==> src/rtl/axi_ic_pkg.sv <==
// Shared definitions for the AXI interconnect arbiters and routers.
// Holds state encodings, index widths and default geometry.
package axi_ic_pkg;

    typedef enum logic {
        ST_IDLE   = 1'b0,
        ST_LOCKED = 1'b1
    } arb_state_e;

    localparam int MIDX_W        = 1;
    localparam int DEF_PAYLOAD_W = 32;
    localparam int DEF_DEPTH     = 4;

endpackage

==> src/rtl/axi_route_fifo.sv <==
// In-order route FIFO remembering which master owns each outstanding transaction.
// DEPTH must be a power of two so the pointers wrap naturally.
module axi_route_fifo #(
    parameter int DEPTH = 4,
    parameter int WIDTH = 1
) (
    input  logic                     clk,
    input  logic                     reset,
    input  logic                     push,
    input  logic                     pop,
    input  logic [WIDTH-1:0]         din,
    output logic [WIDTH-1:0]         head,
    output logic                     empty,
    output logic                     full,
    output logic [$clog2(DEPTH):0]   count
);

    localparam int PTR_W = $clog2(DEPTH);
    localparam int CNT_W = PTR_W + 1;

    logic [WIDTH-1:0] mem [DEPTH];
    logic [PTR_W-1:0] wptr;
    logic [PTR_W-1:0] rptr;
    logic             do_push;
    logic             do_pop;

    assign empty = (count == '0);
    assign full  = (count == CNT_W'(DEPTH));
    assign head  = mem[rptr];

    // A pop while empty is dropped; a push into a full FIFO is only legal alongside a pop.
    assign do_pop  = pop && !empty;
    assign do_push = push && (!full || do_pop);

    always_ff @(posedge clk) begin
        if (do_push) begin
            mem[wptr] <= din;
        end
    end

    always_ff @(posedge clk) begin
        if (reset) begin
            wptr  <= '0;
            rptr  <= '0;
            count <= '0;
        end else begin
            if (do_push) begin
                wptr <= wptr + PTR_W'(1);
            end
            if (do_pop) begin
                rptr <= rptr + PTR_W'(1);
            end
            case ({do_push, do_pop})
                2'b10:   count <= count + CNT_W'(1);
                2'b01:   count <= count - CNT_W'(1);
                default: count <= count;
            endcase
        end
    end

endmodule

==> src/rtl/axi_aw_arbiter_2x1.sv <==
// Round-robin 2:1 AXI write-address arbiter; the grant holds until the AW handshake,
// and each winner is queued so the B demux can route responses back in order.
module axi_aw_arbiter_2x1
    import axi_ic_pkg::*;
#(
    parameter int PAYLOAD_W = DEF_PAYLOAD_W,
    parameter int DEPTH     = DEF_DEPTH
) (
    input  logic                 ACLK,
    input  logic                 ARESET,
    input  logic [PAYLOAD_W-1:0] m0_aw_payload,
    input  logic                 m0_awvalid,
    output logic                 m0_awready,
    input  logic [PAYLOAD_W-1:0] m1_aw_payload,
    input  logic                 m1_awvalid,
    output logic                 m1_awready,
    output logic [PAYLOAD_W-1:0] s_aw_payload,
    output logic                 s_awvalid,
    input  logic                 s_awready,
    input  logic                 s_bvalid,
    input  logic                 s_bready,
    output logic                 b_select,
    output logic                 b_route_valid,
    output logic                 route_full
);

    localparam int CNT_W = $clog2(DEPTH) + 1;

    arb_state_e        state;
    logic [MIDX_W-1:0] grant;
    logic [MIDX_W-1:0] prio;
    logic              locked;
    logic              aw_hs;
    logic [MIDX_W-1:0] route_head;
    logic              route_empty;
    logic [CNT_W-1:0]  route_count;

    assign locked = (state == ST_LOCKED);

    // Slave side mirrors the granted master only while locked; everything is quiet in IDLE.
    assign s_awvalid    = locked && (grant[0] ? m1_awvalid : m0_awvalid);
    assign s_aw_payload = locked ? (grant[0] ? m1_aw_payload : m0_aw_payload) : '0;
    assign m0_awready   = locked && !grant[0] && s_awready;
    assign m1_awready   = locked &&  grant[0] && s_awready;
    assign aw_hs        = s_awvalid && s_awready;

    always_ff @(posedge ACLK) begin
        if (ARESET) begin
            state <= ST_IDLE;
            grant <= '0;
            prio  <= '0;
        end else begin
            case (state)
                ST_IDLE: begin
                    // No new grant while every route slot is taken.
                    if ((m0_awvalid || m1_awvalid) && (route_count < CNT_W'(DEPTH))) begin
                        state <= ST_LOCKED;
                        grant <= (m0_awvalid && m1_awvalid) ? prio : m1_awvalid;
                    end
                end
                ST_LOCKED: begin
                    if (aw_hs) begin
                        state <= ST_IDLE;
                        prio  <= ~grant;
                    end
                end
                default: state <= ST_IDLE;
            endcase
        end
    end

    axi_route_fifo #(
        .DEPTH (DEPTH),
        .WIDTH (MIDX_W)
    ) u_route_fifo (
        .clk   (ACLK),
        .reset (ARESET),
        .push  (aw_hs),
        .pop   (s_bvalid && s_bready),
        .din   (grant),
        .head  (route_head),
        .empty (route_empty),
        .full  (route_full),
        .count (route_count)
    );

    assign b_route_valid = !route_empty;
    assign b_select      = route_empty ? 1'b0 : route_head[0];

endmodule
==> config.mk <==
export PLATFORM = ihp-sg13g2
export DESIGN_NAME = axi_aw_arbiter_2x1
export DESIGN_NICKNAME = d
export VERILOG_FILES = /design/src/rtl/axi_ic_pkg.sv /design/src/rtl/axi_route_fifo.sv /design/src/rtl/axi_aw_arbiter_2x1.sv
export SDC_FILE = /design/constraint.sdc
export NUM_CORES = 1
export LEC_CHECK = 0
export ABC_AREA = 1
export BUFFER_PORTS_ARGS = -buffer_cell sg13g2_buf_2
export CORE_UTILIZATION = 39
export CTS_BUF_LIST = sg13g2_buf_8
export CTS_CLUSTER_DIAMETER = 150
export DETAILED_ROUTE_END_ITERATION = 7
export GPL_TIMING_DRIVEN = 0
export PLACE_DENSITY = 0.82
export RECOVER_POWER = 100
export SLEW_MARGIN = 40
export SYNTH_ARGS = -nofsm -noshare
export SYNTH_HDL_FRONTEND = slang
export SYNTH_SLANG_ARGS = --single-unit
==> constraint.sdc <==
create_clock -name ACLK -period 1.1 [get_ports ACLK]
set_input_delay 0.275 -clock ACLK [delete_from_list [all_inputs] [get_ports ACLK]]
set_output_delay 0.275 -clock ACLK [all_outputs]
set_load 0.005 [all_outputs]
; Yosys cells after proc, flatten, opt, wreduce, memory -nomap -nowiden
; Memories as Yosys holds them, arrays and structs flattened. A register that Yosys moved wholly into a read port is not among the register bits.
; Cells that the tools add are included.
[op_classes]
n_addsub = 4
mul = 0
div = 0
order_cmp = 1
n_eq_ne = 3
n_shift = 0
n_mux = 13
n_bitwise = 2
reduce_logical = 20
[op_table]
columns = operator, count
row1 = two-way mux 32 bit, 2
row2 = logical AND 1 bit, 11
row3 = two-way mux 1 bit, 7
row4 = one-hot mux 3 bit (2 select lines), 1
row5 = adder 2 x 1 -> 2 bit (second input constant), 2
row6 = two-way mux 2 bit, 2
row7 = AND reduction 2 bit, 2
row8 = adder 3 x 1 -> 3 bit (second input constant), 1
row9 = == test 3 bit (second input constant), 1
row10 = zero test 1 bit, 3
row11 = zero test 3 bit, 1
row12 = less-than comparator 3 bit (second input constant), 1
row13 = subtractor 3 x 1 -> 3 bit (second input constant), 1
row14 = == test 2 x 1 -> 1 bit (second input constant), 1
row15 = == test 2 bit (second input constant), 1
row16 = logical OR 1 bit, 2
row17 = NOT 1 bit, 2
row18 = one-hot mux 1 bit (2 select lines), 1
row19 = nonzero test 2 bit, 1
[totals]
register_bits = 10
latch_bits = 0
mem_bits_rw = 4
mem_bits_ro = 0
wordCells = 50
memories = 1
[memory_table]
columns = name, words, word_bits, rd, rd_ports_with_merged_regs, wr, line
row1 = u_route_fifo.mem, 4, 1, 1, 1, 1, axi_route_fifo.sv:21  ; logic [WIDTH-1:0] mem [DEPTH];

; Depth between registers and ports, before layout
; Gate-level depths: netlist of the first run.
[depth]
depth_word = 7
ltp_mapped = 9
depth_no_buf = 9

; Cells and area by module
; From an unflattened synthesis of the first run, not the netlist that was laid out.
[unflattened]
cells_unflattened = 218
hier_area_um2 = 2420.4
[by_module_without_submodules]
columns = mod, n_inst, cells_per_inst, area_per_inst_um2, seq_area_each_um2
row1 = axi_aw_arbiter_2x1, 1, 136, 1228.3, 147.0
row2 = axi_route_fifo, 1, 82, 1192.0, 636.9

; Worst setup path after synthesis of the first run
; Ideal clock, no wire load.
[synth_path]
kind = flip-flop to flip-flop
start = register grant
end = register u_route_fifo.count[0]
setup_ns = 0.122
arrival_ns = 0.891
slack_ns = 0.087
path_stages_with_launch = 8
n_path_buf = 0
period_less_slack_ns = 1.013
path_cell_list = dfrbpq_1 > nand3_1 > a21oi_2 > nand2_2 > nor2_2 > nor2_2 > xor2_1 > nor2_1
[synth_between]
elab_chain_cells = 6
[synth_rtl]
columns = item, line
row1 = start: declaration, axi_aw_arbiter_2x1.sv:30  ; logic [MIDX_W-1:0] grant;
row2 = start signal: assignment, axi_aw_arbiter_2x1.sv:58  ; grant <= (m0_awvalid && m1_awvalid) ? prio : m1_awvalid;
row3 = two-way mux 1 bit *, axi_aw_arbiter_2x1.sv:41  ; assign s_awvalid = locked && (grant[0] ? m1_awvalid : m0_awvalid);
row4 = logical AND 1 bit *, axi_aw_arbiter_2x1.sv:41
row5 = logical AND 1 bit *, axi_aw_arbiter_2x1.sv:45  ; assign aw_hs = s_awvalid && s_awready;
row6 = logical AND 1 bit *, axi_route_fifo.sv:33  ; assign do_push = push && (!full || do_pop);
row7 = == test 2 x 1 -> 1 bit / == test 2 bit (equally long branches), axi_route_fifo.sv:53  ; case ({do_push, do_pop})
row8 = one-hot mux 3 bit (2 select lines) / nonzero test 2 bit (equally long branches), n/a
row9 = end signal: assignment, axi_route_fifo.sv:54  ; 2'b10: count <= count + CNT_W'(1);
row10 = end signal: assignment, axi_route_fifo.sv:55  ; 2'b01: count <= count - CNT_W'(1);
row11 = end signal: assignment, axi_route_fifo.sv:56  ; default: count <= count;
row12 = end: declaration, axi_route_fifo.sv:15  ; output logic [$clog2(DEPTH):0] count
; Every way passes the cells marked *; elsewhere a longest branch is shown, timed or not.
; A chain may end at the register's enable or synchronous reset.

; Worst setup path after layout of the first run
[layout_path]
start = register grant
end = output s_aw_payload[19]
[layout_between]
elab_chain_cells = 2
[layout_rtl]
columns = item, line
row1 = two-way mux 32 bit (2 in series), axi_aw_arbiter_2x1.sv:42  ; assign s_aw_payload = locked ? (grant[0] ? m1_aw_payload : m0_aw_payload) : '0;
row2 = end: declaration, axi_aw_arbiter_2x1.sv:17  ; output logic [PAYLOAD_W-1:0] s_aw_payload,
; Every way passes these cells.

==> results.txt, run 1 <==
Fill cells: 243
Mapped Avg Cell Area: 10.8 µm²
Std-Cell Rows: 19
Cell variety after synth: 19
hold_buf cts: 0
Syn Inst Count: 210
CTS H-tree depth: 2
RSZ-0062 raised after global routing: true
Worst Hold Depth: 2
Die Ht: 111 µm
synth warn: 1
area leader, netlist: dfrbpq_1
I/O Buffers: 107
Clock Pin Slew Worst Setup and Hold Paths: 20 ps
vias in the first global route: 1712
Worst-Margin Slew: 177 ps
Mapped Area: 0.00227 mm²
register area share after synthesis: 34.5%
Final ANT Viol Nets: 0
Nets: 442
Root Driver: buf_8
Crit. End Element: primary output
GR Util Metal2: 22.4%
setup ws final: -134 ps
reg2reg path depth: 8
# diodes: 0
Final Critical Period: 1230 ps
CTS Buffer Depth: 2
DRC: 0
hold_sp: u_route_fifo.mem[1]
Final Core Density: 76.1%
Post-Route WL: 8450 µm
CP required: 820 ps
endpoints failing setup: 33
Yosys reg bits: 16
Power Dens Cells: 453 mW/mm²
Tot GR Track Use: 8.69%
area grow syn2layout: 82.6%
worst hold path class: reg -> reg
CP dominant cell by count: buf_1
WS Path Type: reg -> out
Reg-to-Reg End: u_route_fifo.count[0]
busiest grt layer: Metal2
DR iter-0 viols: 143
top post-synthesis cells by area: dfrbpq_1, nand2_1, o21ai_1, inv_1, nor2_1
Metal4 usage: 0%
final weighted congestion in routability-driven placement: 0.513
crit-path max FO: 5
max cap viols: 0
largest net degree at the start of global routing: 9
Leak: 121 nW
worst r2r src: grant
initial core utilization: 41.7%
r2r setup slk: -50 ps
crit path DAT: 960 ps
Die Width: 111 µm
Avg WL per Cell: 22.9 µm
Worst path slowest cell: dfrbpq_2
fraction of layout cells with a size suffix above 1: 46.9%
Final Hold Fails: 0
Worst-Skew Late Latency: 140 ps
tap cell count: 0
HPWL after DPL: 6250 µm
crit path cell chain: inv_8 -> nand2_2 -> buf_8 -> buf_1 -> buf_1 -> o21ai_1 -> buf_2
CP max stage delay: 220 ps
Setup crit start kind: flop
core footprint: 0.00545 mm²
GR Util Metal3: 13.5%
total CTS buffers: 5
top-area cell type share of the netlist area: 34.5%
worst hold endpoint: u_route_fifo.mem[1]
status: complete, but fails checks
clock sink total: 16
Final Hold Slack: 289 ps
relative slew slack: 93.0%
Vias: 1850
first-pass GRT wire length: 11800 µm
drt pass-1 iters: 4
TritonCTS clock tree: built
fmax: 811 MHz
Worst Clk Skew: 1.05 ps
maximum VDD drop: 6.19 mV
GRT Residual Overflow: 0
period utilisation layout: 112%
die footprint: 0.0124 mm²
initial antenna violation count: 0
I/O pin count: 109
max-fanout violation count: 0
Vias/cell: 5.01
violated checks: setup timing
Slew Viols, Final: 0
-- synth_stat cells --
| cell type | n |
|---|---|
| nand2_1 | 55 |
| nor2_2 | 4 |
| inv_1 | 48 |
| nand2_2 | 1 |
| dfrbpq_1 | 16 |
| nor2b_1 | 2 |
| nand3_1 | 7 |
| nor3_1 | 5 |
| nand2b_1 | 3 |
| o21ai_1 | 40 |
| a21oi_2 | 1 |
| nor2_1 | 9 |
| tiehi | 1 |
| a21oi_1 | 7 |
| inv_8 | 1 |
| buf_1 | 7 |
| xor2_1 | 1 |
| nand4_1 | 1 |
| a22oi_1 | 1 |
-- metrics by stage --
stage / instances / power (mW) / setup TNS [ps] / cell area [µm²] / setup slack [ps]
floorplan: 225 / 1.03 / 0 / 2380 / 86.9
global route: 369 / 1.95 / -3880 / 4150 / -183
global placement: 332 / 1.23 / -2150 / 3350 / -75.0
CTS: 356 / 1.81 / -933 / 3860 / -58.1
detailed placement: 339 / 1.25 / -5080 / 3400 / -208
finish: 369 / 1.88 / -1900 / 4150 / -134
-- timing repair --
item / CTS / global route
pin swaps: 3 / 14
setup endpoints to repair: 42 / 42
setup buffers: 12 / 14
gates resized for setup: 47 / 30
-- worst max-delay path by stage --
stage,slack (ps),start,end,cells after the start
final,-130,grant,s_aw_payload[19],7
after global routing,-180,grant,s_aw_payload[19],7
after CTS,-60,grant,s_aw_payload[31],6
after detailed placement,-210,grant,s_aw_payload[15],7
after global placement,-70,m1_awvalid,u_route_fifo.count[0],8
after floorplan,90,grant,u_route_fifo.count[0],7
-- cells by family (layout without fill, tap and decap cells) --
logic type                count (synthesis)  count (layout)  synth area share [%]
other                                     1              16                 0.319
and+or+nand+nor                          87              87                  30.1
buffers and inverters                    56             200                  14.5
DFF                                      16              16                  34.5
AOI/OAI and AO/OA                        49              49                  19.9
xor gates and xnor gates                  1               1                 0.639
-- layout by cell type, fill, tap and decap left out --
master | Yosys | layout
inv_1 | 48 | 46
nand3_1 | 7 | 7
nand2_2 | 1 | 28
tiehi | 1 | 16
a22oi_1 | 1 | 1
a21oi_2 | 1 | 3
nor2_2 | 4 | 6
nor2_1 | 9 | 7
buf_4 | 0 | 1
nand2_1 | 55 | 28
dfrbpq_2 | 0 | 2
nor3_1 | 5 | 5
xor2_1 | 1 | 1
buf_1 | 7 | 21
inv_8 | 1 | 1
nand2b_2 | 0 | 1
inv_4 | 0 | 1
buf_2 | 0 | 111
o21ai_1 | 40 | 40
nand2b_1 | 3 | 2
inv_2 | 0 | 1
buf_8 | 0 | 14
nand4_1 | 1 | 1
dfrbpq_1 | 16 | 14
buf_16 | 0 | 4
a21oi_1 | 7 | 5
nor2b_1 | 2 | 2
-- layout make-up --
cell class	instances	area [µm²]	share of cell area [%]
tie cells	16	116	2.80
clock buffers	5	118	2.84
multi-input cells	137	1270	30.7
plain buffers	7	120	2.89
repair buffers	139	1450	34.9
flip-flops and latches	16	787	19.0
inverters	49	287	6.91
-- worst max-delay path, delay by kind of cell (launching register included) --
kind            cells  cell delay [ps]
buf+inv             5              400
flops               1              220
simple gates        1              100
compound gates      1               90
-- power breakdown --
group	internal (mW)	switching [mW]	total (mW)
registers	0.841	0.0214	0.862
clock network	0.333	0.154	0.488
logic	0.283	0.246	0.530
-- per-layer routing --
metal	vias up	share of wire, %	routed length (µm)
Metal1	965	-	-
Metal2	819	52	4410
Metal3	66	44	3730
Metal4	0	3.7	310
Metal5	-	0	0
Note: power is estimated with default switching activity, not from simulation.
==> run 2, diff against run 1 <==
- ABC_AREA: 1 -> default
- CORE_UTILIZATION: 39 -> 41
- PLACE_DENSITY: 0.82 -> 0.83
==> results.txt, run 2 <==
status: complete, but fails checks
violated checks: setup timing
first-pass GRT wire length: 11700 µm
crit path DAT: 860 ps
final weighted congestion in routability-driven placement: 0.486
Worst Clk Skew: 1.74 ps
I/O pin count: 109
fraction of layout cells with a size suffix above 1: 47.6%
HPWL after DPL: 6610 µm
DR WL Metal4: 443 µm
Worst Hold Depth: 1
most common cell after layout, fill and taps aside: buf_2
Vias: 1889
Die Width: 114 µm
relative slew slack: 92.6%
worst hold path class: reg -> reg
Clock Pin Slew Worst Setup and Hold Paths: 20 ps
crit-path max FO: 8
CP required: 820 ps
max-fanout violation count: 0
Setup crit start kind: flop
hold_sp: u_route_fifo.mem[2]
top-area cell type share of the netlist area: 30.7%
Final ANT Viol Nets: 0
register area share after synthesis: 30.7%
synth warn: 1
Avg WL per Cell: 24.1 µm
worst r2r src: grant
clock sink total: 16
initial antenna violation count: 0
DRC: 0
Reg-to-Reg End: u_route_fifo.count[0]
worst hold endpoint: u_route_fifo.mem[2]
vias in the first global route: 1762
I/O Buffers: 108
Std-Cell Rows: 20
initial core utilization: 43.1%
xor/xnor share of the synthesized area: 1.14%
Worst-Margin Slew: 185 ps
commonest cells after routing, fill and taps aside: buf_2, nand2b_1, nand2_1
CTS Buffer Depth: 2
TritonCTS clock tree: built
Yosys reg bits: 16
fmax: 884 MHz
hold_buf cts: 0
period utilisation layout: 103%
Slew Viols, Final: 0
placed cells: 339
max cap viols: 0
Fill cells: 283
total CTS buffers: 5
Crit. End Element: primary output
routed length on Metal2: 4740 µm
Nets: 424
Compound-Gate Fraction of Synth Area: 15.7%
most frequent cells after synthesis: a21oi_1, nand2_1, nand2b_1, dfrbpq_1
Mapped Avg Cell Area: 12.6 µm²
top post-synthesis cells by area: dfrbpq_1, a21oi_1, nand2b_1, nand2_1, mux2_1
post-synthesis mux area share: 5.84%
Final Hold Fails: 0
uppermost layer routed: Metal4
setup ws final: -30.7 ps
die footprint: 0.0130 mm²
endpoints failing setup: 11
Worst-Skew Late Latency: 140 ps
tap cell count: 0
CTS H-tree depth: 2
area leader, netlist: dfrbpq_1
Finished Layout Cells: 351
top-count cell post-synth: a21oi_1
Root Driver: buf_8
Mapped Area: 0.00255 mm²
# diodes: 0
Die Ht: 114 µm
Leak: 133 nW
Final Critical Period: 1130 ps
routed length on Metal3: 3270 µm
largest net degree at the start of global routing: 9
GRT Residual Overflow: 0
WS Path Type: reg -> out
r2r setup slk: 10 ps
Vias/cell: 5.38
drt pass-1 iters: 5
Power Dens Cells: 419 mW/mm²
Tot GR Track Use: 8.30%
Final Hold Slack: 315 ps
RSZ-0062 raised after global routing: true
largest family of logic cells by synthesized area: simple AND/OR/NAND/NOR gates
reg2reg path depth: 7
simple-gate portion of the synthesized area: 40.0%
core footprint: 0.00591 mm²
Cell variety after synth: 34
area grow syn2layout: 72.0%
Synth Flop Type: dfrbpq_1
DR iter-0 viols: 92
Syn Inst Count: 203
Post-Route WL: 8450 µm
maximum VDD drop: 4.85 mV
## run 2: cell types whose count changed in the layout (fill, tap and decap cells not counted), moves of 6 or more
cell	previous run	this run
a21oi_1	5	21
inv_1	46	5
nand2b_1	2	33
a21oi_2	3	17
o21ai_1	40	2
buf_1	21	12
nand2_2	28	4
buf_8	14	20
and2_1	0	7
nor2_2	6	0
## run 2: cells by family after synthesis
kind of cell	count (synthesis)
other	1
DFF	16
and+or+nand+nor	114
muxes	7
xor gates and xnor gates	2
buffers and inverters	20
AOI/OAI and AO/OA	43
## run 2: metrics by stage
step           power [mW]  setup slack [ps]  TNS (ps)  utilization [%]  area (µm²)
2_1_floorplan        1.02              53.5         0                -        2660
3_3_place_gp         1.20             -68.5      -178             61.5        3640
3_5_place_dp         1.23              -303     -4090             63.1        3730
4_1_cts              1.79             -31.0      -208             70.2        4150
5_1_grt              1.91             -78.3     -1530             74.1        4390
6_report             1.84             -30.7      -123             74.1        4390
## run 2: cell type report
cell class | count | area, µm² | area share (%)
multi-input combinational | 166 | 1750 | 39.8
timing repair buffer | 129 | 1390 | 31.8
sequential | 16 | 787 | 18.0
buffer | 13 | 191 | 4.34
clock buffer | 5 | 118 | 2.69
tie | 16 | 116 | 2.65
inverter | 6 | 34.5 | 0.786
## run 2: layer usage
layer   up-vias  global-route usage (%)
Metal1      983                       -
Metal4        0                       0
Metal3       64                    11.2
Metal5        -                       0
Metal2      842                    23.6
## run 2: worst max-delay path by stage
| stage | startpoint | endpoint | cells after the start |
|---|---|---|---|
| after global placement | s_awready | u_route_fifo.mem[1] | 7 |
| after CTS | grant | s_awvalid | 5 |
| after detailed placement | grant | u_route_fifo.wptr[1] | 8 |
| final | grant | s_awvalid | 5 |
| after floorplan | s_awready | u_route_fifo.mem[1] | 6 |
| after global routing | grant | s_aw_payload[15] | 6 |
## run 2: what timing repair did
item | CTS | global route
resized for setup | 43 | 38
setup buffers | 6 | 3
setup endpoints to repair | 46 | 42
pin swaps | 8 | 19
## run 2: report_power, final
group | total [mW] | internal (mW) | switching (mW)
Sequential | 0.835 | 0.821 | 0.0144
Combinational | 0.513 | 0.296 | 0.216
Clock | 0.491 | 0.333 | 0.157
Total | 1.84 | 1.45 | 0.388
## run 2: critical path: stages (launching register included)
cell and delay, ps:
dfrbpq_2 190, buf_8 90, mux2_2 200, buf_8 90, and2_1 70, buf_2 70
